==> src/rtl/reg_bank_param.sv <==
// Parametrised register bank with one in-place modify port, two combinational read ports
// and registered carry/zero flags from the last executed operation.
module reg_bank_param #(
    parameter int unsigned       WIDTH       = 8,
    parameter int unsigned       NUM_REGS    = 4,
    parameter bit                BYPASS      = 1'b1,
    parameter logic [WIDTH-1:0]  RESET_VALUE = '0,
    localparam int unsigned      AW          = $clog2(NUM_REGS)
) (
    input  logic             clock,
    input  logic             reset,
    input  logic             wr_en,
    input  logic [AW-1:0]    wr_addr,
    input  logic [2:0]       op,
    input  logic [WIDTH-1:0] wr_data,
    input  logic [AW-1:0]    rd_addr_a,
    input  logic [AW-1:0]    rd_addr_b,
    output logic [WIDTH-1:0] rd_data_a,
    output logic [WIDTH-1:0] rd_data_b,
    output logic             carry_out,
    output logic             zero_out
);

    typedef enum logic [2:0] {
        OpHold  = 3'b000,
        OpLoad  = 3'b001,
        OpClear = 3'b010,
        OpInc   = 3'b011,
        OpDec   = 3'b100,
        OpShl   = 3'b101,
        OpShr   = 3'b110,
        OpAdd   = 3'b111
    } op_e;

    logic [WIDTH-1:0] regs_q [NUM_REGS];
    logic [WIDTH-1:0] regs_d [NUM_REGS];
    logic             carry_q, carry_d;
    logic             zero_q, zero_d;

    logic             addr_ok;
    logic             executes;
    logic [WIDTH-1:0] cur_val;
    logic [WIDTH-1:0] result;
    logic             result_c;
    logic [WIDTH:0]   sum;

    assign addr_ok  = 32'(wr_addr) < NUM_REGS;
    assign executes = wr_en && (op_e'(op) != OpHold) && addr_ok;

    // Out-of-range addresses never select a register, so the mux defaults to zero.
    always_comb begin
        cur_val = '0;
        for (int unsigned i = 0; i < NUM_REGS; i++) begin
            if (32'(wr_addr) == i) begin
                cur_val = regs_q[i];
            end
        end
    end

    always_comb begin
        result   = cur_val;
        result_c = carry_q;
        sum      = '0;
        unique case (op_e'(op))
            OpHold: begin
                result   = cur_val;
                result_c = carry_q;
            end
            OpLoad: begin
                result   = wr_data;
                result_c = 1'b0;
            end
            OpClear: begin
                result   = '0;
                result_c = 1'b0;
            end
            OpInc: begin
                sum      = {1'b0, cur_val} + {{WIDTH{1'b0}}, 1'b1};
                result   = sum[WIDTH-1:0];
                result_c = sum[WIDTH];
            end
            OpDec: begin
                result   = cur_val - {{(WIDTH-1){1'b0}}, 1'b1};
                result_c = (cur_val == '0);
            end
            OpShl: begin
                result   = {cur_val[WIDTH-2:0], wr_data[0]};
                result_c = cur_val[WIDTH-1];
            end
            OpShr: begin
                result   = {wr_data[0], cur_val[WIDTH-1:1]};
                result_c = cur_val[0];
            end
            OpAdd: begin
                sum      = {1'b0, cur_val} + {1'b0, wr_data};
                result   = sum[WIDTH-1:0];
                result_c = sum[WIDTH];
            end
        endcase
    end

    always_comb begin
        for (int unsigned i = 0; i < NUM_REGS; i++) begin
            regs_d[i] = regs_q[i];
        end
        carry_d = carry_q;
        zero_d  = zero_q;
        if (executes) begin
            for (int unsigned i = 0; i < NUM_REGS; i++) begin
                if (32'(wr_addr) == i) begin
                    regs_d[i] = result;
                end
            end
            carry_d = result_c;
            zero_d  = (result == '0);
        end
    end

    always_ff @(posedge clock) begin
        if (reset) begin
            for (int unsigned i = 0; i < NUM_REGS; i++) begin
                regs_q[i] <= RESET_VALUE;
            end
            carry_q <= 1'b0;
            zero_q  <= (RESET_VALUE == '0);
        end else begin
            for (int unsigned i = 0; i < NUM_REGS; i++) begin
                regs_q[i] <= regs_d[i];
            end
            carry_q <= carry_d;
            zero_q  <= zero_d;
        end
    end

    // Reads forward the in-flight result only when bypass is enabled.
    always_comb begin
        rd_data_a = '0;
        rd_data_b = '0;
        for (int unsigned i = 0; i < NUM_REGS; i++) begin
            if (32'(rd_addr_a) == i) begin
                rd_data_a = (BYPASS && executes && (wr_addr == rd_addr_a)) ? result : regs_q[i];
            end
            if (32'(rd_addr_b) == i) begin
                rd_data_b = (BYPASS && executes && (wr_addr == rd_addr_b)) ? result : regs_q[i];
            end
        end
    end

    assign carry_out = carry_q;
    assign zero_out  = zero_q;

endmodule

==> config.mk <==
export PLATFORM = ihp-sg13g2
export DESIGN_NAME = reg_bank_param
export DESIGN_NICKNAME = d
export VERILOG_FILES = /design/src/rtl/reg_bank_param.sv
export SDC_FILE = /design/constraint.sdc
export NUM_CORES = 1
export LEC_CHECK = 0
export ABC_AREA = 1
export BUFFER_PORTS_ARGS = -buffer_cell sg13g2_buf_2
export CAP_MARGIN = 5
export CORE_ASPECT_RATIO = 0.7
export CORE_MARGIN = 22
export CORE_UTILIZATION = 36
export DETAILED_ROUTE_END_ITERATION = 8
export PLACE_DENSITY = 0.54
export SKIP_LAST_GASP = 1
export SLEW_MARGIN = 10
export SYNTH_ARGS = -nofsm -noshare
export SYNTH_HDL_FRONTEND = slang
export SYNTH_SLANG_ARGS = --single-unit
==> constraint.sdc <==
create_clock -name clock -period 3.85 [get_ports clock]
set_clock_uncertainty 0.2 [all_clocks]
set_input_delay 0.385 -clock clock [delete_from_list [all_inputs] [get_ports clock]]
set_output_delay 0.385 -clock clock [all_outputs]
set_load 0.005 [all_outputs]
; ---- After elaboration in Yosys (flattened, before gate mapping)
; Memory sizes are Yosys's and may differ from the RTL's.
; Index checks and enable logic that the tools add are counted.
[totals]
ff_bits = 2
ram_bits = 32
in_bits = 20
output_inout_bits = 18
wordCells = 75
mem_count = 1
[memory_table]
columns = name, words, width, rd, rd_ports_with_merged_regs, write_ports, line_no
row1 = regs_q, 4, 8, 4, 0, 4, 35  ; logic [WIDTH-1:0] regs_q [NUM_REGS];
[op_classes]
addsub = 3
n_eq_ne = 18
mux = 34
bitwise_logic = 5
n_reduce_logical = 12
[op_table]
columns = op, count
row1 = 8-bit two-way mux, 28
row2 = 8-bit case mux with 8 select lines, 1
row3 = 32-bit two-way mux, 1
row4 = 8-bit zero test, 2
row5 = "2-bit == test, second input constant", 6
row6 = "3-bit == test, second input constant", 4
row7 = "8-bit by 1-bit adder with 9-bit output, second input constant", 1
row8 = 8-bit by 8-bit adder with 9-bit output, 1
row9 = "8-bit by 1-bit subtractor with 8-bit output, second input constant", 1
row10 = "2-bit by 1-bit == test with 1-bit output, second input constant", 3
row11 = "3-bit by 2-bit == test with 1-bit output, second input constant", 2
row12 = 2-bit zero test, 3
row13 = 1-bit case mux with 6 select lines, 1
row14 = 2-bit == test, 2
row15 = 1-bit bitwise OR, 4
row16 = "3-bit by 1-bit == test with 1-bit output, second input constant", 1
row17 = 1-bit logical AND, 3
row18 = 3-bit zero test, 1
row19 = 1-bit two-way mux, 3
row20 = 3-bit nonzero test, 1
row21 = 2-bit AND reduction, 1
row22 = 2-bit OR reduction, 1
row23 = 1-bit NOT, 1

; ---- Longest topological paths before layout
; Gate-level depths: netlist (run 1).
[logic_depth]
depth_word = 12
mapped_depth = 24
ltp_nobuf = 23

; ---- Worst setup path after synthesis (run 1)
; OpenSTA, ideal clock, no wires.
[synth_timing]
kind = input -> output
from = in wr_addr[1]
to = out rd_data_b[7]
t_arrival_ns = 1.804
t_required_ns = 3.265
path_slack_ns = 1.461
cell_stages = 23
n_path_buf = 1
path_cell_list = buf_8 > nor2_2 > nand2_2 > nand2_1 > nor2_2 > nor2_2 > inv_2 > nor2_2 > inv_2 > nor2_2 > inv_2 > nor2_2 > inv_2 > nor2_2 > nand2_2 > a22oi_1 > nor2_1 > nor3_1 > nand2_2 > nand2_2 > a21oi_1 > nor2_1 > nand2_1
[synth_between]
elab_chain_cells = 12
word_cells_on_any_way = 22
classes_between = 3 x add/sub / 4 x eq/ne / 13 x mux / 2 x reduce/logical
[synth_lines]
columns = item, line_no
row1 = "start, declared", 13  ; input logic [AW-1:0] wr_addr,
row2 = 2-bit zero test, 54  ; if (32'(wr_addr) == i) begin
row3 = 8-bit two-way mux (4 in a row), 54
row4 = 8-bit by 8-bit adder with 9-bit output (tied with other cells), 95  ; sum = {1'b0, cur_val} + {1'b0, wr_data};
row5 = 8-bit case mux with 8 select lines, 64  ; unique case (op_e'(op))
row6 = 8-bit two-way mux, 144  ; rd_data_b = (BYPASS && executes && (wr_addr == rd_addr_b)) ? result : regs_q[i];
row7 = 8-bit two-way mux (3 in a row), 143  ; if (32'(rd_addr_b) == i) begin
row8 = 8-bit two-way mux (*), 143
row9 = "end, declared", 19  ; output logic [WIDTH-1:0] rd_data_b,
; Mark *: on every way between the ends. The rest lies on a longest branch, timed or not.

; ---- Worst setup path after layout (run 1)
[layout_timing]
from = in wr_addr[0]
to = out rd_data_b[7]
; Same word-level chain as after synthesis.

==> impl_metrics.env, run 1 <==
export IMPL_metal3_wirelength_um=8320
export IMPL_setup_viol_count_final=0
export IMPL_topRoutingLayerUsed="Metal5"
export IMPL_multiInputGateArea_um2=3980
export IMPL_worst_r2r_setup_slack_ns=1.53
export IMPL_core_area_um2=17300
export IMPL_max_slew_worst_pin_slew_ns=0.344
export IMPL_worst_setup_path_startpoint="wr_addr[0]"
export IMPL_avgViaCountPerCell=6.32
export IMPL_dr_total_vias=4044
export IMPL_cp_data_required_time_ns=3.26
export IMPL_cts_hold_fix_buffers=0
export IMPL_synthTopCellsByArea="sg13g2_dfrbpq_1 27%, sg13g2_a21oi_1 16%, sg13g2_nand2_1 13%"
export IMPL_combinationalPowerShare=0.193
export IMPL_peakVddDrop_mv=3.89
export IMPL_timing_final_crit_period_ns=3.14
export IMPL_insertion_delay_ns=0.18
export IMPL_ys_warnings_count=1
export IMPL_drv_slew=0
export IMPL_ctsLongestPathBuffers=2
export IMPL_crit_end="rd_data_b[7]"
export IMPL_r2r_start="regs_q[3][0]"
export IMPL_synth_top_flop_cell="sg13g2_dfrbpq_1"
export IMPL_syn_instance_count=555
export IMPL_max_cap_viol_count=0
export IMPL_place_gp_congestion=0.497
export IMPL_syn_avg_cell_area_um2=11.3
export IMPL_critPathArrivalTime_ns=2.56
export IMPL_drive_gt1_frac=0.164
export IMPL_areaGrowthSynthToFinish_pct=12.0
export IMPL_detailedRoute_firstIterationViolations=250
export IMPL_initial_utilization=0.363
export IMPL_cts_htree_levels=3
export IMPL_drt_pass1_iter_count=5
export IMPL_result_of_the_run="complete, no violations"
export IMPL_r2r_cells=14
export IMPL_power_switching_uw=257
export IMPL_detailed_place_hpwl_um=13900
export IMPL_synthesis_area_um2=6260
export IMPL_cts_sinks=34
export IMPL_clock_fmax_mhz=318
export IMPL_sort_of_element_at_the_end_of_the_critical_path="primary output"
export IMPL_fanout_violations=0
export IMPL_tap_cell_count=0
export IMPL_via_count_of_the_first_global_routing_pass=4031
export IMPL_clockPowerShare=0.290
export IMPL_detail_route_wl_per_cell_um=27.1
export IMPL_cts_tree="done"
export IMPL_yosysTopAreaCell="sg13g2_dfrbpq_1"
export IMPL_slew_headroom=0.863
export IMPL_antenna_diode_count=0
export IMPL_seq_power_share=0.517
export IMPL_clock_root_buffer="sg13g2_buf_8"
export IMPL_fin_tns_setup_ns=0
export IMPL_routedLengthmetal2_um=8150
export IMPL_die_area_um2=31100
export IMPL_r2r_end="zero_out"
export IMPL_yosys_area_top_type_share=0.266
export IMPL_post_cts_resized_instances=0
export IMPL_unrepaired_setup_endpoints_after_global_routing="false"
export IMPL_worst_hold_path_type="flop to flop"
export IMPL_preCtsSetupSlack_ns=0.746
export IMPL_die_height_um=154
export IMPL_total_leakage_power_uw=0.657
export IMPL_power_per_cell_area_nw_per_um2=142
export IMPL_grt_pass1_wl_um=27100
export IMPL_antenna_violating_nets_post_route=0
export IMPL_setup_worst_path_start_class="input pin"
export IMPL_route_metal4_wl_um=868
export IMPL_cts_setup_buffers=0
export IMPL_setup_ws_ns=0.710
export IMPL_maximum_number_of_pins_on_one_net_before_global_route_repair=9
export IMPL_critical_path_max_fanout=8
export IMPL_numPortBuffers=37
export IMPL_clock_slew_at_reported_path_ffs_ns=0.03
export IMPL_synth_seq_cells=34
export IMPL_drc_errors=0
export IMPL_routed_wl_um=17400
export IMPL_seq_area_frac_synth=0.266
export IMPL_floorplan_rows=29
export IMPL_netlist_cell_type_count=33
export IMPL_crit_type="input pin to primary output"
export IMPL_fillerInstances=1165
export IMPL_nNetsFinal=656
export IMPL_grt_use_total=0.0759
export IMPL_grt_antenna_before_repair=0
export IMPL_grt_ovfl_total=0
export IMPL_dieWidth_um=202
export IMPL_register_area_um2=1670
export IMPL_period_share=0.816
export IMPL_power_report_internal_total_uw=738
export IMPL_finalHoldViolations=0
export IMPL_top_level_ports=38
export IMPL_cts_made_buffers=9
export IMPL_swShare=0.258
## power by group through the flow
stage	Combinational, uW	Sequential, uW	Clock (uW)
2_1_floorplan	130	512	0
3_3_place_gp	186	520	0
3_5_place_dp	190	519	0
4_1_cts	191	515	294
5_1_grt	215	517	310
6_report	192	515	289
## layer usage
metal / vias up / track usage
Metal1: 2024 / -
Metal2: 1854 / 0.176
Metal3: 164 / 0.132
Metal4: 2 / 0.00116
Metal5: - / 0
## worst min-delay path by stage
stage          cells after the start        end       from
2_1_floorplan                      2   zero_out   zero_out
3_3_place_gp                       2  carry_out  carry_out
3_5_place_dp                       2   zero_out   zero_out
4_1_cts                            2   zero_out   zero_out
5_1_grt                            2   zero_out   zero_out
6_report                           2   zero_out   zero_out
## cell usage after synthesis, drive strengths merged, types with 7 or more instances
| cell type | number |
|---|---|
| nand2 | 142 |
| a21oi | 109 |
| inv | 58 |
| nor2 | 47 |
| o21ai | 46 |
| dfrbpq | 34 |
| buf | 27 |
| a22oi | 19 |
| nand3 | 18 |
| nor3 | 9 |
| or4 | 9 |
| nand4 | 7 |
| xnor2 | 7 |
## state kept, by name, summed over array words and instances (netlist names)
signal and cells:
zero_out 1, carry_out 1, regs_q 32
## final cells by class
type                    instances  area share
tie cells                      34      0.0352
multi-input cells             435       0.568
inverters                      58      0.0489
flip-flops and latches         34       0.238
clock buffers                   9      0.0303
repair buffers                 64      0.0758
clock inverters                 6     0.00466
## cells in the final DEF (no fill, tap or decap), types with 2 or more instances in the layout
cell type / instances
sg13g2_a21oi_1: 107
sg13g2_a21oi_2: 2
sg13g2_a221oi_1: 2
sg13g2_a22oi_1: 19
sg13g2_and2_1: 2
sg13g2_and3_1: 3
sg13g2_buf_1: 27
sg13g2_buf_2: 37
sg13g2_buf_8: 9
sg13g2_dfrbpq_1: 34
sg13g2_inv_1: 53
sg13g2_inv_2: 9
sg13g2_inv_4: 2
sg13g2_nand2_1: 112
sg13g2_nand2_2: 30
sg13g2_nand2b_1: 2
sg13g2_nand3_1: 18
sg13g2_nand3b_1: 3
sg13g2_nand4_1: 7
sg13g2_nor2_1: 33
sg13g2_nor2_2: 14
sg13g2_nor2b_1: 3
sg13g2_nor3_1: 9
sg13g2_o21ai_1: 46
sg13g2_or4_1: 9
sg13g2_tiehi: 34
sg13g2_xnor2_1: 7
sg13g2_xor2_1: 3
## worst max-delay path, stage by stage
cell and delay [ns]:
sg13g2_buf_2 0.06, sg13g2_buf_1 0.21, sg13g2_nor2_2 0.17, sg13g2_a22oi_1 0.11, sg13g2_nand3_1 0.25, sg13g2_inv_1 0.17, sg13g2_nand2_2 0.12, sg13g2_nor4_2 0.14
sg13g2_nand2_1 0.11, sg13g2_a22oi_1 0.11, sg13g2_nor2_1 0.05, sg13g2_nor3_1 0.12, sg13g2_nand2_2 0.18, sg13g2_nand2_2 0.08, sg13g2_a21oi_1 0.07, sg13g2_nor2_1 0.07
sg13g2_nand2_1 0.06, sg13g2_buf_2 0.08
## stage by stage
stage | hold slack (ns) | std cells | utilization | total power (uW) | cell area, um^2
detailed placement | 0.137 | 625 | 0.392 | 709 | 6770
finish | 0.143 | 640 | 0.406 | 996 | 7010
global placement | 0.138 | 625 | 0.392 | 706 | 6770
floorplan | 0.112 | 588 | - | 642 | 6500
global route | 0.185 | 640 | 0.406 | 1040 | 7010
CTS | 0.149 | 640 | 0.406 | 1000 | 7010
## logic make-up (layout without fill, tap and decap cells)
group	after synthesis	count (layout)	synth area share
flip-flops	34	34	0.266
buffers and inverters	85	137	0.0971
other	1	34	0.00116
AO/OA/AOI/OAI	177	177	0.266
XOR/XNOR	10	10	0.0232
AND/OR/NAND/NOR	248	248	0.347
No activity file was read; power rests on OpenSTA's default activity.
==> run 2: changes to the inputs <==
==> constraint.sdc (replaced) <==
create_clock -name clock -period 3.2 [get_ports clock]
set_clock_uncertainty 0.2 [all_clocks]
set_input_delay 0.32 -clock clock [delete_from_list [all_inputs] [get_ports clock]]
set_output_delay 0.32 -clock clock [all_outputs]
set_load 0.005 [all_outputs]
==> impl_metrics.env, run 2 (synthesis results as in run 1) <==
export IMPL_power_per_cell_area_nw_per_um2=169
export IMPL_timing_final_crit_period_ns=2.91
export IMPL_r2r_cells=14
export IMPL_nNetsFinal=661
export IMPL_crit_type="input pin to primary output"
export IMPL_sort_of_element_at_the_end_of_the_critical_path="primary output"
export IMPL_clock_slew_at_reported_path_ffs_ns=0.03
export IMPL_drv_slew=0
export IMPL_place_area_um2=6800
export IMPL_cts_htree_levels=3
export IMPL_finalHoldViolations=0
export IMPL_antenna_diode_count=0
export IMPL_min_delay_path_depth=2
export IMPL_r2r_start="regs_q[1][1]"
export IMPL_routedLengthmetal2_um=7700
export IMPL_max_cap_viol_count=0
export IMPL_worst_r2r_setup_slack_ns=1.01
export IMPL_detail_route_wl_per_cell_um=25.8
export IMPL_cts_sinks=34
export IMPL_grt_pass1_wl_um=25500
export IMPL_slew_headroom=0.799
export IMPL_finalInstanceArea_um2=7050
export IMPL_crit_end="rd_data_a[7]"
export IMPL_critical_path_max_fanout=8
export IMPL_critPathArrivalTime_ns=2.39
export IMPL_initial_utilization=0.363
export IMPL_ctsLongestPathBuffers=2
export IMPL_core_area_um2=17300
export IMPL_avgViaCountPerCell=6.15
export IMPL_via_count_of_the_first_global_routing_pass=3740
export IMPL_fin_tns_setup_ns=0
export IMPL_floorplan_rows=29
export IMPL_antenna_violating_nets_post_route=0
export IMPL_grt_ovfl_total=0
export IMPL_die_height_um=154
export IMPL_detailed_place_hpwl_um=13400
export IMPL_maximum_number_of_pins_on_one_net_before_global_route_repair=9
export IMPL_r2r_end="zero_out"
export IMPL_cts_setup_buffers=0
export IMPL_tap_cell_count=0
export IMPL_unrepaired_setup_endpoints_after_global_routing="false"
export IMPL_dr_total_vias=3967
export IMPL_insertion_delay_ns=0.18
export IMPL_result_of_the_run="complete, no violations"
export IMPL_cts_tree="done"
export IMPL_cts_made_buffers=9
export IMPL_post_cts_resized_instances=0
export IMPL_areaGrowthSynthToFinish_pct=12.6
export IMPL_cts_hold_fix_buffers=0
export IMPL_numPortBuffers=37
export IMPL_setup_viol_count_final=0
export IMPL_total_leakage_power_uw=0.652
export IMPL_cp_data_required_time_ns=2.68
export IMPL_grt_antenna_before_repair=0
export IMPL_worst_setup_path_startpoint="wr_addr[0]"
export IMPL_detailedRoute_firstIterationViolations=228
export IMPL_routed_wl_um=16700
export IMPL_setup_worst_path_start_class="input pin"
export IMPL_die_area_um2=31100
export IMPL_fillerInstances=1175
export IMPL_layout_commonest_cell="sg13g2_nand2_1"
export IMPL_clock_fmax_mhz=344
export IMPL_grt_use_total=0.0725
export IMPL_top_level_ports=38
export IMPL_largest_register_ff_count=32
export IMPL_max_slew_worst_pin_slew_ns=0.504
export IMPL_topRoutingLayerUsed="Metal5"
export IMPL_drive_gt1_frac=0.163
export IMPL_layout_common_cells="112 x sg13g2_nand2_1, 107 x sg13g2_a21oi_1, 53 x sg13g2_inv_1, 46 x sg13g2_o21ai_1, 37 x sg13g2_buf_2"
export IMPL_dieWidth_um=202
export IMPL_drc_errors=0
export IMPL_place_gp_congestion=0.497
export IMPL_period_share=0.910
export IMPL_metal3_wirelength_um=8270
export IMPL_clock_root_buffer="sg13g2_buf_8"
export IMPL_peakVddDrop_mv=4.80
export IMPL_max_flop_register="regs_q"
export IMPL_fanout_violations=0
export IMPL_drt_pass1_iter_count=4
export IMPL_worst_hold_path_type="flop to flop"
export IMPL_route_metal4_wl_um=695
## run 2: cell types whose count changed in the layout (fill, tap and decap cells not counted), sizes merged
| cell | before | now |
|---|---|---|
| buf | 73 | 78 |
## run 2: metrics by stage
step / cells / hold WS [ns] / utilization / power (uW) / worst slack [ns]
detailed placement: 630 / 0.141 / 0.394 / 853 / 0.302
finish: 645 / 0.137 / 0.408 / 1190 / 0.289
floorplan: 588 / 0.112 / - / 773 / 0.941
global placement: 630 / 0.131 / 0.394 / 850 / 0.364
global route: 645 / 0.141 / 0.408 / 1250 / 0.0762
CTS: 645 / 0.135 / 0.408 / 1200 / 0.298
## run 2: worst min-delay path by stage
stage,from,endpoint,slack [ns]
finish,carry_out,carry_out,0.14
global route,reset,zero_out,0.14
detailed placement,carry_out,carry_out,0.14
global placement,carry_out,carry_out,0.13
CTS,reset,zero_out,0.13
floorplan,zero_out,zero_out,0.11
## run 2: layout make-up
cell class / instances / area (um^2) / area share
tie cells: 34 / 247 / 0.0350
multi-input cells: 435 / 3980 / 0.565
inverters: 58 / 343 / 0.0486
repair buffers: 69 / 568 / 0.0806
flip-flops and latches: 34 / 1670 / 0.236
clock inverters: 6 / 32.7 / 0.00463
clock buffers: 9 / 212 / 0.0301
## run 2: per-layer routing
layer,up-vias,track usage
Metal1,2034,-
Metal2,1797,0.165
Metal3,134,0.129
Metal4,2,0.000145
Metal5,-,0
## run 2: where the power goes
part	internal [uW]	switching, uW	total (uW)
logic	76.4	155	231
registers	602	16.4	618
clock network	212	131	343
total	890	302	1190
## run 2: critical path: stages
cell and delay [ns]:
sg13g2_buf_2 0.12, sg13g2_buf_1 0.15, sg13g2_nor2_2 0.13, sg13g2_a22oi_1 0.10, sg13g2_nand3_1 0.24, sg13g2_inv_1 0.18, sg13g2_nand2_2 0.11, sg13g2_nor4_2 0.15
sg13g2_nand2_1 0.11, sg13g2_a22oi_1 0.09, sg13g2_nor2_1 0.05, sg13g2_nor3_1 0.12, sg13g2_nand2_2 0.16, sg13g2_nand2_2 0.08, sg13g2_a21oi_1 0.08, sg13g2_nor2_1 0.08
sg13g2_nand2_1 0.06, sg13g2_buf_2 0.08
